This design was run with a modified .lib file in place of the original IHP SG13G2 PDK's. Gate delays, capacitances and power were changed (see the excerpt below), so these are not the results of the original IHP SG13G2. The PDK's .lef, .gds and wire RC files are unchanged.

File: config.mk
export PLATFORM = ihp-sg13g2
export DESIGN_NAME = bram_pixel_streamer
export DESIGN_NICKNAME = d
export VERILOG_FILES = /design/src/rtl/bram_pixel_streamer.sv
export SDC_FILE = /design/constraint.sdc
export NUM_CORES = 1
export LEC_CHECK = 0
export ABC_AREA = 1
export ABC_CLOCK_PERIOD_IN_PS = 3700
export BUFFER_PORTS_ARGS = -buffer_cell sg13g2_buf_2
export CORE_ASPECT_RATIO = 0.9
export CORE_MARGIN = 20
export CORE_UTILIZATION = 55
export CTS_CLUSTER_DIAMETER = 50
export CTS_CLUSTER_SIZE = 4
export DETAILED_ROUTE_END_ITERATION = 16
export HOLD_SLACK_MARGIN = 0.03
export LIB_FILES = /design/modified/sg13g2_stdcell_typ_1p20V_25C.lib
export PLACE_DENSITY = 0.78
export RECOVER_POWER = 100
export SYNTH_ARGS = -nofsm -noshare
export SYNTH_HDL_FRONTEND = slang
export SYNTH_SLANG_ARGS = --single-unit
File: constraint.sdc
create_clock -name clka -period 3.7 [get_ports clka]
set_input_delay 0.74 -clock clka [delete_from_list [all_inputs] [get_ports clka]]
set_output_delay 0.74 -clock clka [all_outputs]
set_load 0.03 [all_outputs]
File: src/rtl/bram_pixel_streamer.sv
// Raster-order reader: walks an IMG_W x IMG_H image out of a single-port BRAM and
// presents it as a valid/ready pixel stream with sof/eol/eof markers.
module bram_pixel_streamer #(
  parameter int DATA_W    = 24,
  parameter int ADDR_W    = 18,
  parameter int IMG_W     = 500,
  parameter int IMG_H     = 400,
  parameter int BASE_ADDR = 0,
  parameter int RD_LAT    = 1
) (
  input  logic              clka,
  input  logic              rsta_n,
  input  logic              start,
  input  logic              loop,
  output logic              busy,
  output logic              done,
  output logic              bram_en,
  output logic [ADDR_W-1:0] bram_addr,
  input  logic [DATA_W-1:0] bram_dout,
  output logic              m_valid,
  input  logic              m_ready,
  output logic [DATA_W-1:0] m_data,
  output logic              m_sof,
  output logic              m_eol,
  output logic              m_eof
);

  localparam int NPIX  = IMG_W * IMG_H;
  localparam int DEPTH = RD_LAT + 2;
  localparam int IDX_W = $clog2(NPIX);
  localparam int COL_W = $clog2(IMG_W);
  localparam int ROW_W = (IMG_H > 1) ? $clog2(IMG_H) : 1;
  localparam int PTR_W = $clog2(DEPTH);
  localparam int CNT_W = $clog2(DEPTH + 1);
  localparam int ENT_W = DATA_W + 3;

  localparam logic [1:0] IDLE  = 2'd0;
  localparam logic [1:0] RUN   = 2'd1;
  localparam logic [1:0] DRAIN = 2'd2;

  logic [1:0]       state;
  logic [IDX_W-1:0] idx;
  logic [COL_W-1:0] col;
  logic [ROW_W-1:0] row;
  logic [2:0]       tag_p0;
  logic [RD_LAT-1:0] vld_p1;
  logic [2:0]       tag_p1 [RD_LAT];
  logic [CNT_W-1:0] inflight, occ;
  logic [ENT_W-1:0] mem [DEPTH];
  logic [PTR_W-1:0] wr_ptr, rd_ptr;
  logic [ENT_W-1:0] head;
  logic             last_idx, credit_ok, issue, wr, pop;

  function automatic logic [PTR_W-1:0] ptr_next(input logic [PTR_W-1:0] p);
    return (p == PTR_W'(DEPTH - 1)) ? '0 : p + PTR_W'(1);
  endfunction

  assign last_idx = (idx == IDX_W'(NPIX - 1));
  assign wr       = vld_p1[RD_LAT-1];
  assign pop      = m_valid & m_ready;

  // Credit covers reads on the bus, reads in the latency pipe and FIFO entries,
  // so a returning word can never find the FIFO full.
  always_comb begin
    credit_ok = (int'(inflight) + int'(occ) - int'(pop)) < DEPTH;
    issue     = ((state == IDLE) && start) || ((state == RUN) && credit_ok);
  end

  // Stage p0: address issue and tag generation
  always_ff @(posedge clka or negedge rsta_n) begin
    if (!rsta_n) begin
      state     <= IDLE;
      idx       <= '0;
      col       <= '0;
      row       <= '0;
      bram_en   <= 1'b0;
      bram_addr <= '0;
      tag_p0    <= '0;
    end else begin
      bram_en <= issue;
      if (issue) begin
        bram_addr <= ADDR_W'(BASE_ADDR) + ADDR_W'(idx);
        tag_p0    <= {(idx == '0), (col == COL_W'(IMG_W - 1)), last_idx};
        if (last_idx) begin
          idx <= '0;
          col <= '0;
          row <= '0;
        end else begin
          idx <= idx + IDX_W'(1);
          if (col == COL_W'(IMG_W - 1)) begin
            col <= '0;
            row <= row + ROW_W'(1);
          end else begin
            col <= col + COL_W'(1);
          end
        end
      end
      case (state)
        IDLE:    if (start) state <= RUN;
        RUN:     if (issue && last_idx && !loop) state <= DRAIN;
        DRAIN:   if ((inflight == '0) && ((occ == '0) || ((occ == CNT_W'(1)) && pop))) state <= IDLE;
        default: state <= IDLE;
      endcase
    end
  end

  // Stage p1: tags ride alongside the BRAM read latency
  always_ff @(posedge clka or negedge rsta_n) begin
    if (!rsta_n) begin
      vld_p1   <= '0;
      inflight <= '0;
      for (int i = 0; i < RD_LAT; i++) tag_p1[i] <= '0;
    end else begin
      vld_p1[0] <= bram_en;
      tag_p1[0] <= tag_p0;
      for (int i = 1; i < RD_LAT; i++) begin
        vld_p1[i] <= vld_p1[i-1];
        tag_p1[i] <= tag_p1[i-1];
      end
      inflight <= inflight + CNT_W'(issue) - CNT_W'(wr);
    end
  end

  // Stage p2: skid FIFO feeding the stream
  always_ff @(posedge clka) begin
    if (wr) mem[wr_ptr] <= {bram_dout, tag_p1[RD_LAT-1]};
  end

  always_ff @(posedge clka or negedge rsta_n) begin
    if (!rsta_n) begin
      wr_ptr <= '0;
      rd_ptr <= '0;
      occ    <= '0;
    end else begin
      if (wr) wr_ptr <= ptr_next(wr_ptr);
      if (pop) rd_ptr <= ptr_next(rd_ptr);
      occ <= occ + CNT_W'(wr) - CNT_W'(pop);
    end
  end

  assert property (@(posedge clka) disable iff (!rsta_n) !(wr && !pop && (occ == CNT_W'(DEPTH))));

  assign head    = mem[rd_ptr];
  assign m_valid = (occ != '0);
  assign m_data  = m_valid ? head[ENT_W-1:3] : '0;
  assign m_sof   = m_valid & head[2];
  assign m_eol   = m_valid & head[1];
  assign m_eof   = m_valid & head[0];
  assign done    = pop & m_eof;
  assign busy    = (state != IDLE);

endmodule

File: ihp-sg13g2_excerpts/config.mk
# Some lines of ihp-sg13g2/config.mk
# A value set with ?= is a default, which the design's own settings replace.
export DONT_USE_CELLS += \
sg13g2_lgcp_1 \
sg13g2_sighold \
sg13g2_slgcp_1 \
sg13g2_dfrbp_2
export IO_PLACER_V ?= Metal2
export IO_PLACER_H ?= Metal3
export MIN_ROUTING_LAYER    ?= Metal2
export MAX_ROUTING_LAYER    ?= Metal5
File: ihp-sg13g2_excerpts/tech.lef
# Some lines of ihp-sg13g2/lef/sg13g2_tech.lef
LAYER Metal1
  TYPE ROUTING ;
  DIRECTION HORIZONTAL ;
  PITCH 0.42 ;
  WIDTH 0.16 ;
END Metal1
LAYER Metal2
  TYPE ROUTING ;
  DIRECTION VERTICAL ;
  PITCH 0.48 ;
  WIDTH 0.20 ;
END Metal2
LAYER Metal3
  TYPE ROUTING ;
  DIRECTION HORIZONTAL ;
  PITCH 0.42 ;
  WIDTH 0.20 ;
END Metal3
LAYER Metal4
  TYPE ROUTING ;
  DIRECTION VERTICAL ;
  PITCH 0.48 ;
  WIDTH 0.20 ;
END Metal4
LAYER Metal5
  TYPE ROUTING ;
  DIRECTION HORIZONTAL ;
  PITCH 0.42 ;
  WIDTH 0.20 ;
END Metal5
# Some lines of ihp-sg13g2/lef/sg13g2_stdcell.lef
SITE CoreSite
  CLASS CORE ;
  SIZE 0.48 BY 3.78 ;
END CoreSite
File: ihp-sg13g2_excerpts/setRC.tcl
# Some lines of ihp-sg13g2/setRC.tcl
# Resistance in kohm and capacitance in pF, per um of wire. Final timing uses extracted values instead.
set_layer_rc -layer Metal2 -resistance 2.53519E-03 -capacitance 1.69121E-04
set_layer_rc -layer Metal3 -resistance 1.54329E-03 -capacitance 1.82832E-04
set_layer_rc -layer Metal4 -resistance 6.31424E-04 -capacitance 1.66454E-04
set_layer_rc -layer Metal5 -resistance 6.84051E-04 -capacitance 8.57431E-05
set_wire_rc -signal -resistance 2.07259E-03 -capacitance 1.73072E-04
set_wire_rc -clock -resistance 2.48603E-03 -capacitance 1.44812E-04
File: ihp-sg13g2_excerpts/modified/cells.lib
/* Modified .lib (not the original IHP SG13G2 values) */
/* An excerpt, not the whole library; the values are the modified ones that the flow read. Cells:
   for some kinds of gate, the type with the most total area after synthesis (run 1). It also covers
   part of the worst setup path after layout (run 1). Some of that path's arcs have their delay
   table, with only the index points near the path's slews and loads. Further tables are examples,
   with their first few index points only. Everything else is left out. */
/* /design/modified/sg13g2_stdcell_typ_1p20V_25C.lib (modified) */
library (sg13g2_stdcell_typ_1p20V_25C) {
  delay_model : table_lookup;
  capacitive_load_unit (1,pf);
  leakage_power_unit : "1pW";
  time_unit : "1ns";
  voltage_unit : "1V";
  input_threshold_pct_fall : 50;
  input_threshold_pct_rise : 50;
  nom_voltage : 1.2;
  output_threshold_pct_fall : 50;
  output_threshold_pct_rise : 50;
  slew_lower_threshold_pct_fall : 20;
  slew_lower_threshold_pct_rise : 20;
  slew_upper_threshold_pct_fall : 80;
  slew_upper_threshold_pct_rise : 80;
  power_lut_template (POWER_7x7ds1) {
    variable_1 : input_transition_time;
    variable_2 : total_output_net_capacitance;
  }
  lu_table_template (TIMING_DELAY_7x7ds1) {
    variable_1 : input_net_transition;
    variable_2 : total_output_net_capacitance;
  }
  power_lut_template (passive_POWER_7x1ds1) {
    variable_1 : input_transition_time;
  }
  cell (sg13g2_a21oi_1) {
    area : 9.072;
    cell_leakage_power : 99.595;
    pin (Y) {
      direction : "output";
      function : "!((A1*A2)+B1)";
      max_capacitance : 0.3;
      timing () {
        related_pin : "A2";
        timing_sense : negative_unate;
        timing_type : combinational;
        cell_rise (TIMING_DELAY_7x7ds1) {
          index_1 ("0.0186, 0.0966");
          index_2 ("0.001, 0.0234, 0.039");
          values ( \
            "0.0587917, 0.199503, 0.296174", \
            "0.0889432, 0.235012, 0.331834" \
          );
        }
      }
      internal_power () {
        related_pin : "B1";
        rise_power (POWER_7x7ds1) {
          index_1 ("0.0186, 0.0966, 0.174");
          index_2 ("0.001, 0.0234");
          values ( \
            "0.00238116, 0.00285625", \
            "0.00231805, 0.00259201", \
            "0.00248156, 0.00251073" \
          );
        }
      }
    }
    pin (A1) {
      direction : "input";
      capacitance : 0.00331531;
    }
    pin (A2) {
      direction : "input";
      capacitance : 0.00335444;
    }
    pin (B1) {
      direction : "input";
      capacitance : 0.00316612;
    }
  }
  cell (sg13g2_and3_1) {
    area : 12.7008;
    cell_leakage_power : 171.595;
    pin (X) {
      direction : "output";
      function : "(A*B*C)";
      max_capacitance : 0.3;
      timing () {
        related_pin : "A";
        timing_sense : positive_unate;
        timing_type : combinational;
        cell_rise (TIMING_DELAY_7x7ds1) {
          index_1 ("0.0186, 0.0966");
          index_2 ("0.001, 0.0234");
          values ( \
            "0.115972, 0.213505", \
            "0.156993, 0.255185" \
          );
        }
      }
    }
    pin (A) {
      direction : "input";
      capacitance : 0.00337251;
    }
    pin (B) {
      direction : "input";
      capacitance : 0.00334417;
    }
    pin (C) {
      direction : "input";
      capacitance : 0.0033549;
    }
  }
  cell (sg13g2_buf_1) {
    area : 7.2576;
    cell_leakage_power : 143.412;
    pin (X) {
      direction : "output";
      function : "A";
      max_capacitance : 0.3;
      timing () {
        related_pin : "A";
        timing_sense : positive_unate;
        timing_type : combinational;
        cell_rise (TIMING_DELAY_7x7ds1) {
          index_1 ("0.0966, 0.174, 0.3294");
          index_2 ("0.001, 0.0234, 0.039");
          values ( \
            "0.124461, 0.223842, 0.289312", \
            "0.155682, 0.256168, 0.321515", \
            "0.199362, 0.304056, 0.369279" \
          );
        }
      }
    }
    pin (A) {
      direction : "input";
      capacitance : 0.00289714;
    }
  }
  cell (sg13g2_dfrbpq_1) {
    area : 48.9888;
    cell_leakage_power : 433.939;
    pin (Q) {
      direction : "output";
      function : "IQ";
      max_capacitance : 0.3;
      timing () {
        related_pin : "CLK";
        timing_sense : non_unate;
        timing_type : rising_edge;
        cell_rise (TIMING_DELAY_7x7ds1) {
          index_1 ("0.0186, 0.0966");
          index_2 ("0.001, 0.0234, 0.039");
          values ( \
            "0.186011, 0.263652, 0.315198", \
            "0.230721, 0.309045, 0.360729" \
          );
        }
      }
    }
    pin (CLK) {
      direction : "input";
      capacitance : 0.00240962;
      internal_power () {
        rise_power (passive_POWER_7x1ds1) {
          index_1 ("0.0186, 0.0966");
          values ( \
            "0.0082851, 0.00799537" \
          );
        }
      }
    }
    pin (D) {
      direction : "input";
      capacitance : 0.00123507;
    }
    pin (RESET_B) {
      direction : "input";
      capacitance : 0.00442539;
    }
    ff (IQ,IQN) {
      clear : "RESET_B'";
      clocked_on : "CLK";
      next_state : "D";
    }
  }
  cell (sg13g2_inv_1) {
    area : 5.4432;
    cell_leakage_power : 107.735;
    pin (Y) {
      direction : "output";
      function : "!(A)";
      max_capacitance : 0.3;
      timing () {
        related_pin : "A";
        timing_sense : negative_unate;
        timing_type : combinational;
        cell_fall (TIMING_DELAY_7x7ds1) {
          index_1 ("0.0186, 0.0966, 0.174, 0.3294, 0.6408");
          index_2 ("0.001, 0.0234, 0.039");
          values ( \
            "0.022071, 0.0800845, 0.118335", \
            "0.0440495, 0.130813, 0.172585", \
            "0.0559515, 0.168603, 0.217751", \
            "0.0710046, 0.225152, 0.288553", \
            "0.0916486, 0.308682, 0.394587" \
          );
        }
      }
    }
    pin (A) {
      direction : "input";
      capacitance : 0.00355564;
    }
  }
  cell (sg13g2_mux2_1) {
    area : 18.144;
    cell_leakage_power : 300.534;
    pin (X) {
      direction : "output";
      function : "(!S*A0)+(S*A1)";
      max_capacitance : 0.3;
      timing () {
        related_pin : "A0";
        timing_sense : positive_unate;
        timing_type : combinational;
        cell_rise (TIMING_DELAY_7x7ds1) {
          index_1 ("0.0186, 0.0966, 0.174");
          index_2 ("0.001, 0.0234");
          values ( \
            "0.0863164, 0.163473", \
            "0.125117, 0.202637", \
            "0.151521, 0.230016" \
          );
        }
      }
    }
    pin (A0) {
      direction : "input";
      capacitance : 0.00311422;
    }
    pin (A1) {
      direction : "input";
      capacitance : 0.00323076;
    }
    pin (S) {
      direction : "input";
      capacitance : 0.00565635;
    }
  }
  cell (sg13g2_nand4_1) {
    area : 10.8864;
    cell_leakage_power : 140.105;
    pin (Y) {
      direction : "output";
      function : "!(A*B*C*D)";
      max_capacitance : 0.3;
      timing () {
        related_pin : "A";
        timing_sense : negative_unate;
        timing_type : combinational;
        cell_rise (TIMING_DELAY_7x7ds1) {
          index_1 ("0.0186, 0.0966");
          index_2 ("0.001, 0.0234");
          values ( \
            "0.0509657, 0.169707", \
            "0.0982223, 0.250576" \
          );
        }
      }
    }
    pin (A) {
      direction : "input";
      capacitance : 0.0036175;
    }
    pin (B) {
      direction : "input";
      capacitance : 0.00379303;
    }
    pin (C) {
      direction : "input";
      capacitance : 0.00381663;
    }
    pin (D) {
      direction : "input";
      capacitance : 0.00377917;
    }
  }
  cell (sg13g2_nor2_1) {
    area : 7.2576;
    cell_leakage_power : 152.579;
    pin (Y) {
      direction : "output";
      function : "!(A+B)";
      max_capacitance : 0.3;
      timing () {
        related_pin : "B";
        timing_sense : negative_unate;
        timing_type : combinational;
        cell_rise (TIMING_DELAY_7x7ds1) {
          index_1 ("0.0186, 0.0966, 0.174");
          index_2 ("0.001, 0.0234, 0.039");
          values ( \
            "0.042178, 0.199782, 0.306993", \
            "0.0693988, 0.241794, 0.349123", \
            "0.0841023, 0.281374, 0.390236" \
          );
        }
      }
      internal_power () {
        related_pin : "B";
        rise_power (POWER_7x7ds1) {
          index_1 ("0.0186, 0.0966, 0.174");
          index_2 ("0.001, 0.0234, 0.039");
          values ( \
            "0.00199674, 0.00237021, 0.00237245", \
            "0.00192217, 0.00214379, 0.00217554", \
            "0.00205991, 0.00212402, 0.00214104" \
          );
        }
      }
    }
    pin (A) {
      direction : "input";
      capacitance : 0.00282783;
    }
    pin (B) {
      direction : "input";
      capacitance : 0.00271473;
    }
  }
  cell (sg13g2_o21ai_1) {
    area : 9.072;
    cell_leakage_power : 207.69;
    pin (Y) {
      direction : "output";
      function : "!((A1+A2)*B1)";
      max_capacitance : 0.3;
      timing () {
        related_pin : "A1";
        timing_sense : negative_unate;
        timing_type : combinational;
        cell_rise (TIMING_DELAY_7x7ds1) {
          index_1 ("0.0186, 0.0966");
          index_2 ("0.001, 0.0234, 0.039");
          values ( \
            "0.115636, 0.386875, 0.572602", \
            "0.164953, 0.442935, 0.629153" \
          );
        }
      }
    }
    pin (A1) {
      direction : "input";
      capacitance : 0.00333783;
    }
    pin (A2) {
      direction : "input";
      capacitance : 0.00330719;
    }
    pin (B1) {
      direction : "input";
      capacitance : 0.00317753;
    }
  }
  cell (sg13g2_tiehi) {
    area : 7.2576;
    cell_leakage_power : 98.1317;
    pin (L_HI) {
      direction : "output";
      function : "1";
    }
  }
  cell (sg13g2_xnor2_1) {
    area : 14.5152;
    cell_leakage_power : 294.098;
    pin (Y) {
      direction : "output";
      function : "!(A^B)";
      max_capacitance : 0.3;
      timing () {
        related_pin : "A";
        timing_sense : non_unate;
        timing_type : combinational;
        cell_rise (TIMING_DELAY_7x7ds1) {
          index_1 ("0.0186, 0.0966");
          index_2 ("0.001, 0.0234");
          values ( \
            "0.0908415, 0.311313", \
            "0.136836, 0.365034" \
          );
        }
      }
    }
    pin (A) {
      direction : "input";
      capacitance : 0.00528448;
    }
    pin (B) {
      direction : "input";
      capacitance : 0.00478301;
    }
  }
}
# results with the modified .lib
* After elaboration in Yosys (flattened, before gate mapping)
Memory sizes are Yosys's and may differ from the RTL's.
Index checks and enable logic that the tools add are counted.
** Word-level totals
- Word-level logic and storage cells :: 67
- Bits in latches :: 0
- Bits in registers :: 63
- Bits in writable memories :: 81
- ROM bits :: 0
- Memories :: 1
- Input bits :: 29
** Memories
- mem :: depth 3, bits a word 27, read ports 1, clocked after Yosys merged registers in 0, write ports 1, RTL line 49 : logic [ENT_W-1:0] mem [DEPTH];
** Operators by class
- Reduce and logical (&&, ||, !) cells :: 16
- Mux-type cells :: 12
- Shift-type cells :: 0
- Multiply operators :: 0
- Add/subtract/negate cells :: 10
- Magnitude comparators :: 1
- Eq/ne operators :: 10
- Divide/modulo/power cells :: 0
- Bitwise logic cells :: 5
** Operator list (number)
- $mux W24 :: 1
- $add A18 B1 Y18 const B :: 1
- $eq A18 B18 Y1 const B :: 1
- $logic_not A18 Y1 :: 1
- $mux W18 :: 1
- $mux W9 :: 2
- $mux W2 :: 5
- $add A9 B1 Y9 const B :: 1
- $eq A9 B9 Y1 const B :: 1
- $eq A2 B2 Y1 const B :: 3
- $logic_and A1 B1 Y1 :: 6
- $logic_not A2 Y1 :: 3
- $pmux W2 S3 :: 1
- $and A1 B1 Y1 :: 5
- $add A2 B1 Y2 :: 2
- $add A2 B1 Y2 const B :: 2
- $eq A2 B1 Y1 const B :: 2
- $lt A4 B3 Y1 const B :: 1
- $ne A2 B2 Y1 const B :: 2
- $reduce_bool A2 Y1 :: 2
- $sub A2 B1 Y2 :: 2
- $sub A3 B1 Y4 :: 1
- $add A2 B2 Y3 :: 1
- $reduce_and A3 Y1 :: 1
- other kinds (4) :: 6

* Longest topological paths before layout
Gate-level depths: netlist (run 1).
- Word-level depth :: 10
- Depth in mapped cells :: 14
- Depth with buffers taken out :: 13

* Worst setup path after synthesis (run 1)
Ideal clock, no wire load.
- Kind :: input -> register
- From :: input m_ready
- To :: register bram_addr[12]
- Path slack :: 1.715 ns
- Buffers on the path :: 3
- Arrival time :: 1.836 ns
- Required time :: 3.552 ns
- Stages :: 13
- Cells stage by stage :: inv_1 nor2_2 inv_2 nor2_2 inv_1 a21oi_2 nor2_2 buf_8 inv_1 buf_8 buf_8 nor2_1 a21oi_1
** On the way
- Cells in the longest elaborated chain, start to end :: 5
** RTL lines
- start, declared :: RTL line 21 : input logic m_ready,
- $and A1 B1 Y1 :: RTL line 60 : assign pop = m_valid & m_ready;
- $sub A3 B1 Y4 :: RTL line 65 : credit_ok = (int'(inflight) + int'(occ) - int'(pop)) < DEPTH;
- $lt A4 B3 Y1 :: RTL line 65
- $logic_and A1 B1 Y1 :: RTL line 66 : issue = ((state == IDLE) && start) || ((state == RUN) && credit_ok);
- $logic_or A1 B1 Y1 :: RTL line 66
- end signal, assigned :: RTL line 82 : bram_addr <= ADDR_W'(BASE_ADDR) + ADDR_W'(idx);
- end, declared :: RTL line 18 : output logic [ADDR_W-1:0] bram_addr,
Every way passes these cells.
A chain may end at the register's enable or synchronous reset.

* Worst setup path in the final report (run 1)
- From :: register rd_ptr[0]
- To :: output m_data[12]
** On the way
- Cells in the longest elaborated chain, start to end :: 2
** RTL lines
- start, declared :: RTL line 50 : logic [PTR_W-1:0] wr_ptr, rd_ptr;
- start signal, assigned :: RTL line 136 : if (pop) rd_ptr <= ptr_next(rd_ptr);
- $mem_v2 Z3 W27
- $mux W24 :: RTL line 145 : assign m_data = m_valid ? head[ENT_W-1:3] : '0;
- end, declared :: RTL line 22 : output logic [DATA_W-1:0] m_data,
Every way passes these cells.

* Use of the excerpt's cells after synthesis (run 1)
** Cells by type
- dfrbpq_1 :: number 144, area of all instances 7054.4 µm²
- a21oi_1 :: number 145, area of all instances 1315.4 µm²
- nor2_1 :: number 144, area of all instances 1045.1 µm²
- inv_1 :: number 126, area of all instances 685.8 µm²
- buf_1 :: number 22, area of all instances 159.7 µm²
- xnor2_1 :: number 10, area of all instances 145.2 µm²
- o21ai_1 :: number 5, area of all instances 45.4 µm²
- nand4_1 :: number 4, area of all instances 43.5 µm²
- mux2_1 :: number 1, area of all instances 18.1 µm²
- and3_1 :: number 1, area of all instances 12.7 µm²
- tiehi :: number 1, area of all instances 7.3 µm²
- other types (19) :: number 142, area of all instances 1544.8 µm²
- total :: number 745, area of all instances 12077.4 µm²

* Worst setup path after layout (run 1), arc by arc
With extracted wires. A load is pins plus wire; the timer also models wire resistance, so a delay can differ from the table's value at that load.
** Launch
- Kind :: register -> output
- Clock arrival at the launching flip-flop :: 0.6451 ns
** Arc by arc
- dfrbpq_1 :: arc CLK to Q, edges rise to rise, input wire delay 0.0000 ns, slew at the input 0.0383 ns, output load 0.0143 pF, cell delay 0.2433 ns
- inv_1 :: arc A to Y, edges rise to fall, input wire delay 0.0001 ns, slew at the input 0.0790 ns, output load 0.0053 pF, cell delay 0.0544 ns
- nor2_1 :: arc B to Y, edges fall to rise, input wire delay 0.0000 ns, slew at the input 0.0364 ns, output load 0.0333 pF, cell delay 0.2776 ns
- inv_1 :: arc A to Y, edges rise to fall, input wire delay 0.0002 ns, slew at the input 0.3383 ns, output load 0.0275 pF, cell delay 0.2443 ns
- buf_1 :: arc A to X, edges fall to fall, input wire delay 0.0001 ns, slew at the input 0.1729 ns, output load 0.0368 pF, cell delay 0.2892 ns
- buf_1 :: arc A to X, edges fall to fall, input wire delay 0.0014 ns, slew at the input 0.1806 ns, output load 0.0320 pF, cell delay 0.2757 ns
- nor2b_1 :: arc A to Y, edges fall to rise, input wire delay 0.0002 ns, slew at the input 0.1587 ns, output load 0.0055 pF, cell delay 0.1196 ns
- inv_1 :: arc A to Y, edges rise to fall, input wire delay 0.0000 ns, slew at the input 0.1002 ns, output load 0.0043 pF, cell delay 0.0574 ns
- a21oi_1 :: arc A2 to Y, edges fall to rise, input wire delay 0.0000 ns, slew at the input 0.0377 ns, output load 0.0050 pF, cell delay 0.0916 ns
- buf_1 :: arc A to X, edges rise to rise, input wire delay 0.0000 ns, slew at the input 0.1042 ns, output load 0.0322 pF, cell delay 0.2634 ns
** End of the path
- Arrival time :: 2.5642 ns
- Required time :: 2.9600 ns
- Path slack :: 0.3958 ns

# results with the modified .lib
==> results.json, run 1 <==
{
  "syn_inst": 745,
  "tap_cells": 0,
  "yosysSeqAreaShare_pct": 58.4,
  "critPathLaunchType": "register",
  "ff2ff_path_depth": 12,
  "routed_wl_mm": 20.9,
  "sequentialPowerShare_pct": 40.5,
  "ant_nets": 0,
  "final.setup.tns_ps": 0,
  "initial_utilization_pct": 56.9,
  "first_iter_violations": 296,
  "violations": "max-fanout violations",
  "pre_cts_ws_ps": 1120,
  "crit_path_end_kind": "output pin",
  "arrival_ps": 2560,
  "crit_fanout": 8,
  "drv_fanout": 1,
  "syn_to_final_growth_pct": 23.3,
  "place_area_sq_um": 13400,
  "p_per_area_nw_per_um2": 410,
  "yosysWarningCount": 1,
  "place_hpwl_mm": 15.5,
  "finalPower_mw": 6.11,
  "period_minus_slack_ps": 3300,
  "path_clk_slew_ps": 40,
  "via_count": 5284,
  "synth_area_leaders": "dfrbpq_1 58%, a21oi_1 11%, nor2_1 8.7%, inv_1 5.7%, nor2b_1 2.6%",
  "postLayoutCoreUtil_pct": 70.1,
  "clk_latency_ps": 650,
  "status": "finished with violations",
  "syn_area_per_cell_sq_um": 16.2,
  "hold_viol_final": 0,
  "cts_buffer_depth": 3,
  "finalWorstSetupSlack_ps": 396,
  "drive_gt1_share_pct": 9.39,
  "hold_class": "reg2reg",
  "clock_sinks": 144,
  "setup_violations": 0,
  "fin_nets": 1005,
  "cts_hold_buf": 0,
  "antenna_found_initial": 0,
  "cts_tree": "done",
  "rsz0062_at_grt": "no",
  "core_area_sq_um": 21200,
  "yosysMostFrequentCell": "a21oi_1",
  "synthDistinctLibCells": 30,
  "gr-total-overflow": 0,
  "clkPwrFrac_pct": 27.9,
  "switching_power_mw": 2.16,
  "wl_per_cell_microns": 21.2,
  "max-cap-violations": 0,
  "ir_drop_v": 0.00461,
  "internal_power_mw": 3.94,
  "stdcell_area_sq_um": 14900,
  "fin_crit_sh_pct": 89.3,
  "cts_buffers": 49,
  "cts_setup_buffers": 0,
  "viasPerCell": 5.34,
  "yosysTopAreaCellShare_pct": 58.4,
  "r2r_setup_slack_ps": 1340,
  "dieHeight_microns": 181,
  "synth_area_sq_um": 12100,
  "layoutNonFillerInstCount": 990,
  "whs_path_depth": 0,
  "placedCellCount": 925,
  "grt.total_usage_pct": 8.08,
  "ys_seq_elements": 144,
  "drc": 0,
  "cts-root-buf": "buf_8",
  "die_w_microns": 196,
  "port_buffers": 77,
  "p_leak_nw": 730,
  "num_rows": 36,
  "grt_pass1_vias": 5614,
  "first_pass_iters": 4,
  "grt_max_degree": 17,
  "relSlewSlack_pct": 73.6,
  "antennaDiodeCount": 0,
  "synth_common_cells": "145 x a21oi_1, 144 x dfrbpq_1, 144 x nor2_1",
  "gp_congestion": 0.513,
  "path_class": "reg2out",
  "whs_ps": 246,
  "fin_worst_skew_ps": 9.81,
  "grt_pass1_wl_mm": 34.5,
  "yosysTopAreaCell": "dfrbpq_1",
  "nFillCells": 1013,
  "worst-endpoint-required_ps": 2960,
  "cts_resized": 0,
  "worstMarginPinSlew_ps": 662,
  "drv_slew": 0,
  "share_comb_of_total_power_pct": 31.6,
  "htree_levels": 5,
  "max_freq_mhz": 303,
  "swShare_pct": 35.4,
  "die-area_sq_um": 35400,
  "io_pins": 78,
  "ys.flop_type": "dfrbpq_1"
}
final timing paths:
kind,start,end
worst max-delay path,rd_ptr[0]$_DFFE_PN0P_,m_data[12]
worst min-delay path,tag_p0[1]$_DFFE_PN0P_,tag_p1[1]$_DFF_PN0_
worst max register to register,occ[1]$_DFF_PN0_,bram_addr[11]$_DFFE_PN0P_
worst min register to register,tag_p0[1]$_DFFE_PN0P_,tag_p1[1]$_DFF_PN0_
max in group asynchronous,rsta_n,bram_addr[8]$_DFFE_PN0P_
min in group asynchronous,rsta_n,tag_p1[1]$_DFF_PN0_
cell usage in the layout, fill, tap and decap left out, types with 3 or more instances in the layout:
cell,instances
nor2_1,154
a21oi_1,146
dfrbpq_1,144
inv_1,127
buf_1,123
tiehi,81
nor2b_1,34
buf_8,33
buf_2,28
a22oi_1,27
nor3_1,24
buf_16,16
xnor2_1,10
nor4_1,6
inv_2,5
o21ai_1,5
nand4_1,4
nand2_1,3
nor4_2,3
registers in the layout, indices dropped and copies added (netlist names):
name	cells
bram_addr	18
bram_en	1
col	9
idx	18
inflight	2
mem	81
occ	2
rd_ptr	2
state	2
tag_p0	3
tag_p1	3
vld_p1	1
wr_ptr	2
cells by family after synthesis:
logic type | count (synthesis) | synth area share (%)
flip-flops | 144 | 58.4
AND/OR/NAND/NOR | 237 | 16.5
other | 1 | 0.0601
multiplexers | 1 | 0.150
buffers and inverters | 168 | 9.19
AO/OA/AOI/OAI | 182 | 14.3
XOR/XNOR | 12 | 1.44
area by class of cell:
class,count,area (sq um),area share [%]
clock buffers,65,1620,10.9
inverters,133,738,4.96
tie cells,81,588,3.95
flip-flops and latches,144,7050,47.4
repair buffers,135,1030,6.92
multi-input cells,432,3860,25.9
routing by layer:
layer	share of wire (%)	global-route usage, %	up-vias	wire [microns]
Metal2	55	19.8	2312	11400
Metal4	1.5	0.0248	4	307
Metal1	-	-	2902	-
Metal5	0.096	0	-	20
Metal3	44	13.2	66	9190
power groups by stage:
stage | sequential, mW | clock [mW] | combinational, mW
after floorplan | 2.51 | 0 | 1.41
after global placement | 2.49 | 0 | 1.96
after detailed placement | 2.49 | 0 | 2.01
after CTS | 2.48 | 1.71 | 2.03
after global routing | 2.52 | 1.79 | 2.17
final | 2.47 | 1.71 | 1.93
worst max-delay path: stages (launching register included):
cell	delay (ps)
dfrbpq_1	240
inv_1	50
nor2_1	280
inv_1	240
buf_1	290
buf_1	280
nor2b_1	120
inv_1	60
a21oi_1	90
buf_1	260
No activity file was read; power rests on OpenSTA's default activity.
==> inputs of run 2 (changes only) <==
Settings changed: ABC_AREA 1 to unset.
# results with the modified .lib
==> run 2 against run 1 <==
The flow still finishes with violations (max-fanout violations). Clock skew is 3.6 ps higher. Wire length grew 9.8%. Synthesized cell count down 15%. Die area increased by 2.5%. Largest power group is now the clock network. Total power down 46%. Critical path type is now reg2reg. Clock-buffer cell count did not move. Sequential power shrank 36%. Critical endpoint is now col[1]$_DFFE_PN0P_.
==> results.json, run 2 <==
{
  "violations": "max-fanout violations",
  "die_w_microns": 199,
  "hold_class": "reg2reg",
  "drv_slew": 0,
  "final.setup.tns_ps": 0,
  "critPathLaunchType": "register",
  "pre_cts_ws_ps": 482,
  "yosysMostFrequentCell": "dfrbpq_1",
  "placedCellCount": 810,
  "whs_ps": 252,
  "relSlewSlack_pct": 66.5,
  "critPathLaunch": "idx[0]$_DFFE_PN0P_",
  "finalPower_mw": 3.32,
  "worstMarginPinSlew_ps": 841,
  "die-area_sq_um": 36300,
  "nFillCells": 1008,
  "gp_congestion": 0.494,
  "drive_gt1_share_pct": 8.69,
  "layoutNonFillerInstCount": 875,
  "yosysTopAreaCell": "dfrbpq_1",
  "crit_path_end": "col[1]$_DFFE_PN0P_",
  "final_common_cell": "dfrbpq_1",
  "top_regs": "mem x81, bram_addr x18, idx x18",
  "place_hpwl_mm": 16.9,
  "routed_wl_mm": 23.0,
  "r2r_setup_slack_ps": 290,
  "ir_drop_v": 0.00216,
  "max_freq_mhz": 294,
  "p_per_area_nw_per_um2": 217,
  "hold_viol_final": 0,
  "ant_nets": 0,
  "stdcell_area_sq_um": 15300,
  "synth_common_cells": "144 x dfrbpq_1, 101 x mux2_1, 66 x a21oi_1",
  "status": "finished with violations",
  "cts_buffers": 49,
  "via_count": 5358,
  "first_iter_violations": 364,
  "cts_tree": "done",
  "finalWorstSetupSlack_ps": 294,
  "initial_utilization_pct": 56.3,
  "hold_start": "tag_p0[2]$_DFFE_PN0P_",
  "clock_sinks": 144,
  "synth_area_sq_um": 12500,
  "p_leak_nw": 792,
  "clk_latency_ps": 660,
  "viasPerCell": 6.12,
  "dieHeight_microns": 183,
  "rsz0062_at_grt": "no",
  "tap_cells": 0,
  "synthDistinctLibCells": 34,
  "yosysSeqAreaShare_pct": 56.6,
  "cts_buffer_depth": 3,
  "grt_max_degree": 17,
  "first_pass_iters": 5,
  "io_pins": 78,
  "path_clk_slew_ps": 40,
  "mostFrequentLayoutCells": "144 x dfrbpq_1, 130 x buf_1, 101 x mux2_1",
  "fin_nets": 890,
  "yosysTopAreaCellShare_pct": 56.6,
  "antenna_found_initial": 0,
  "grt_pass1_wl_mm": 36.4,
  "fin_crit_sh_pct": 92.0,
  "max-cap-violations": 0,
  "syn_to_final_growth_pct": 22.9,
  "port_buffers": 77,
  "cts_resized": 0,
  "ff2ff_path_depth": 7,
  "regToRegEndpoint": "col[1]$_DFFE_PN0P_",
  "gr-total-overflow": 0,
  "worst-endpoint-required_ps": 4190,
  "setup_violations": 0,
  "grt.total_usage_pct": 8.57,
  "fin_worst_skew_ps": 13.4,
  "drc": 0,
  "ys_seq_elements": 144,
  "drv_fanout": 1,
  "yosysWarningCount": 1,
  "largest_reg_flops": 81,
  "period_minus_slack_ps": 3410,
  "crit-reg2reg-launch": "idx[0]$_DFFE_PN0P_",
  "grt_pass1_vias": 5563,
  "postLayoutCoreUtil_pct": 69.2,
  "place_area_sq_um": 13800,
  "crit_fanout": 8,
  "htree_levels": 5,
  "syn_inst": 633,
  "ys.flop_type": "dfrbpq_1",
  "synth_area_leaders": "dfrbpq_1 57%, mux2_1 15%, a21oi_1 4.8%, nor2_1 2.5%, nand2_1 2.4%",
  "crit_path_end_kind": "register",
  "cts_hold_buf": 0,
  "arrival_ps": 3900,
  "antennaDiodeCount": 0,
  "path_class": "reg2reg",
  "cts-root-buf": "buf_8",
  "top_register": "mem",
  "core_area_sq_um": 22200,
  "syn_area_per_cell_sq_um": 19.7,
  "wl_per_cell_microns": 26.3,
  "num_rows": 37,
  "cts_setup_buffers": 0
}
## run 2: cell types whose count changed after synthesis, moves of 25 or more
cell | previous run | this run
a22oi_1 | 27 | 2
inv_1 | 126 | 20
nor2_1 | 144 | 43
nand2_1 | 3 | 42
mux2_1 | 1 | 101
nor2b_1 | 34 | 1
nand2b_1 | 0 | 31
a21oi_1 | 145 | 66
## run 2: layout make-up
class | count | area (sq um) | share of cell area, %
Tie cell | 81 | 588 | 3.84
Sequential cell | 144 | 7050 | 46.0
Multi-Input combinational cell | 423 | 4870 | 31.8
Clock buffer | 65 | 1620 | 10.6
Inverter | 21 | 114 | 0.746
Timing Repair Buffer | 141 | 1070 | 7.00
## run 2: power by group
group	total (mW)	internal (mW)	switching (mW)
logic	0.0477	0.0166	0.0309
registers	1.57	1.56	0.0103
clock network	1.70	1.10	0.596
total	3.32	2.68	0.637
## run 2: worst max-delay path, cell delays in order (launching register included)
cell and delay, ps:
dfrbpq_1 290, nand4_1 620, nor3_1 650, nand2_1 730, buf_1 390, buf_1 200, a221oi_1 200, o21ai_1 170
## run 2: logic make-up (layout without fill, tap and decap cells)
logic type	Yosys count	count (layout)	share of synthesized area (%)
muxes	101	101	14.7
DFF	144	144	56.6
buffers and inverters	65	227	3.93
AOI/OAI and AO/OA	106	106	8.22
other	1	81	0.0582
and+or+nand+nor	201	201	14.8
xor gates and xnor gates	15	15	1.75
## run 2: layer usage
layer,GRT usage (%),routed length (microns)
Metal3,13.1,9580
Metal4,0.184,853
Metal5,0,0
Metal2,22.1,12600
## run 2: worst min-delay path by stage
| stage | slack, ps | to | depth (start not counted) |
|---|---|---|---|
| final | 250 | tag_p1[2]$_DFF_PN0_ | 0 |
| after CTS | 260 | tag_p1[1]$_DFF_PN0_ | 0 |
| after floorplan | 230 | tag_p1[1]$_DFF_PN0_ | 0 |
| after detailed placement | 240 | tag_p1[1]$_DFF_PN0_ | 0 |
| after global routing | 260 | tag_p1[2]$_DFF_PN0_ | 0 |
| after global placement | 240 | tag_p1[1]$_DFF_PN0_ | 0 |
==> inputs of run 3 (changes only) <==
Settings changed: BUFFER_PORTS_ARGS -buffer_cell sg13g2_buf_2 to -buffer_cell sg13g2_buf_1.
# results with the modified .lib
==> run 3 against run 2 <==
The flow still finishes with violations (max-fanout violations). Global-route usage increased by 0.18 points. Clock-buffer cell count is the same. Worst hold slack worse by 2.7 ps. Register-to-register slack improved by 160 ps. Critical endpoint is now m_data[12].
==> results.json, run 3 (same netlist as run 2, synthesis figures left out) <==
{
  "status": "finished with violations",
  "violations": "max-fanout violations",
  "r2r_setup_slack_ps": 450,
  "period_minus_slack_ps": 3300,
  "regToRegEndpoint": "state[1]$_DFFE_PN0P_",
  "cts_buffer_depth": 3,
  "core_area_sq_um": 22200,
  "cts_resized": 0,
  "fin_nets": 885,
  "setup_violations": 0,
  "num_rows": 37,
  "max-cap-violations": 0,
  "gr-total-overflow": 0,
  "finalWorstSetupSlack_ps": 404,
  "top_regs": "mem x81, bram_addr x18, idx x18",
  "worst-endpoint-required_ps": 2960,
  "max_stage_delay_ps": 300,
  "cts_setup_buffers": 0,
  "nFillCells": 975,
  "rsz0062_at_grt": "no",
  "grt_pass1_wl_mm": 37.4,
  "grt.total_usage_pct": 8.75,
  "cts_buffers": 49,
  "grt_max_degree": 17,
  "swShare_pct": 19.3,
  "fin_worst_skew_ps": 12.0,
  "initial_utilization_pct": 56.3,
  "ant_nets": 0,
  "top_register": "mem",
  "path_clk_slew_ps": 40,
  "antennaDiodeCount": 0,
  "p_leak_nw": 810,
  "worstMarginPinSlew_ps": 863,
  "syn_to_final_growth_pct": 22.3,
  "grt_pass1_vias": 5548,
  "crit-reg2reg-launch": "idx[0]$_DFFE_PN0P_",
  "clock_sinks": 144,
  "share_comb_of_total_power_pct": 1.4,
  "hold_viol_final": 0,
  "first_pass_iters": 4,
  "p_per_area_nw_per_um2": 218,
  "max_freq_mhz": 303,
  "crit_fanout": 8,
  "path_class": "reg2out",
  "ir_drop_v": 0.00297,
  "crit_path_end": "m_data[12]",
  "cp_slowest_cell": "buf_1",
  "first_iter_violations": 321,
  "die-area_sq_um": 36300,
  "path_delay_family": "buffers and inverters",
  "largest_reg_flops": 81,
  "drv_fanout": 1,
  "critPathLaunch": "rd_ptr[0]$_DFFE_PN0P_",
  "gp_congestion": 0.496,
  "clkPwrFrac_pct": 51.4,
  "critPathLaunchType": "register",
  "place_area_sq_um": 13700,
  "tap_cells": 0,
  "internal_power_mw": 2.68,
  "via_count": 5299,
  "pre_cts_ws_ps": 672,
  "clk_latency_ps": 660,
  "final_common_cell": "buf_1",
  "ff2ff_path_depth": 6,
  "sequentialPowerShare_pct": 47.3,
  "hold_class": "reg2reg",
  "io_pins": 78,
  "drive_gt1_share_pct": 6.09,
  "port_buffers": 77,
  "cts_tree": "done",
  "fin_crit_sh_pct": 89.1,
  "stdcell_area_sq_um": 15300,
  "htree_levels": 5,
  "arrival_ps": 2560,
  "viasPerCell": 6.09,
  "antenna_found_initial": 0,
  "final.setup.tns_ps": 0,
  "worstPathCellList": "buf_2, buf_2, buf_1, nand2_1, a21oi_1, a21oi_1, nor2_1, buf_1",
  "cp.depth": 8,
  "cts_hold_buf": 0,
  "relSlewSlack_pct": 65.6,
  "crit_buf_inv": 4,
  "mostFrequentLayoutCells": "150 x buf_1, 144 x dfrbpq_1, 101 x mux2_1",
  "cts-root-buf": "buf_8",
  "place_hpwl_mm": 17.0,
  "switching_power_mw": 0.641,
  "finalPower_mw": 3.32,
  "postLayoutCoreUtil_pct": 68.8,
  "dieHeight_microns": 183,
  "drv_slew": 0,
  "die_w_microns": 199,
  "routed_wl_mm": 23.4,
  "crit_path_end_kind": "output pin",
  "wl_per_cell_microns": 26.9,
  "drc": 0
}
==> run 3: cell types whose count changed in the layout (fill, tap and decap cells not counted) <==
cell / previous run / this run
buf_2: 27 / 2
nand2_2: 0 / 1
nand2_1: 44 / 43
nand2b_1: 32 / 31
buf_1: 130 / 150
nand2b_2: 0 / 1
==> run 3: metrics by stage <==
step	cells	hold slack [ps]
final	870	250
after global routing	870	261
after global placement	805	241
after CTS	870	250
after floorplan	713	232
after detailed placement	805	243
==> run 3: metal layers <==
layer / part of all wire [%] / wire [microns] / up-vias / GRT usage (%)
Metal1: - / - / 2726 / -
Metal2: 56 / 13200 / 2456 / 23.2
Metal3: 42 / 9810 / 117 / 12.9
Metal4: 1.9 / 452 / 0 / 0.0858
Metal5: 0 / 0 / - / 0
==> run 3: worst min path at each step <==
| stage | startpoint | endpoint | slack [ps] | depth (start not counted) |
|---|---|---|---|---|
| 2_1_floorplan | tag_p0[1]$_DFFE_PN0P_ | tag_p1[1]$_DFF_PN0_ | 230 | 0 |
| 3_3_place_gp | tag_p0[1]$_DFFE_PN0P_ | tag_p1[1]$_DFF_PN0_ | 240 | 0 |
| 3_5_place_dp | bram_en$_DFF_PN0_ | vld_p1$_DFF_PN0_ | 240 | 0 |
| 4_1_cts | bram_en$_DFF_PN0_ | vld_p1$_DFF_PN0_ | 250 | 0 |
| 5_1_grt | tag_p0[2]$_DFFE_PN0P_ | tag_p1[2]$_DFF_PN0_ | 260 | 0 |
| 6_report | bram_en$_DFF_PN0_ | vld_p1$_DFF_PN0_ | 250 | 0 |
==> run 3: cell type report <==
| cell class | instances | area [sq um] | area share (%) |
|---|---|---|---|
| timing repair buffer | 136 | 991 | 6.50 |
| sequential | 144 | 7050 | 46.3 |
| clock buffer | 65 | 1620 | 10.6 |
| tie | 81 | 588 | 3.85 |
| multi-input combinational | 423 | 4880 | 32.0 |
| inverter | 21 | 114 | 0.750 |
==> run 3: power groups by stage <==
stage / Clock, mW / Combinational [mW] / Sequential (mW)
after floorplan: 0 / 0.0191 / 1.58
after global placement: 0 / 0.0406 / 1.59
after detailed placement: 0 / 0.0429 / 1.59
after CTS: 1.71 / 0.0436 / 1.57
after global routing: 1.79 / 0.0515 / 1.57
final: 1.71 / 0.0452 / 1.57
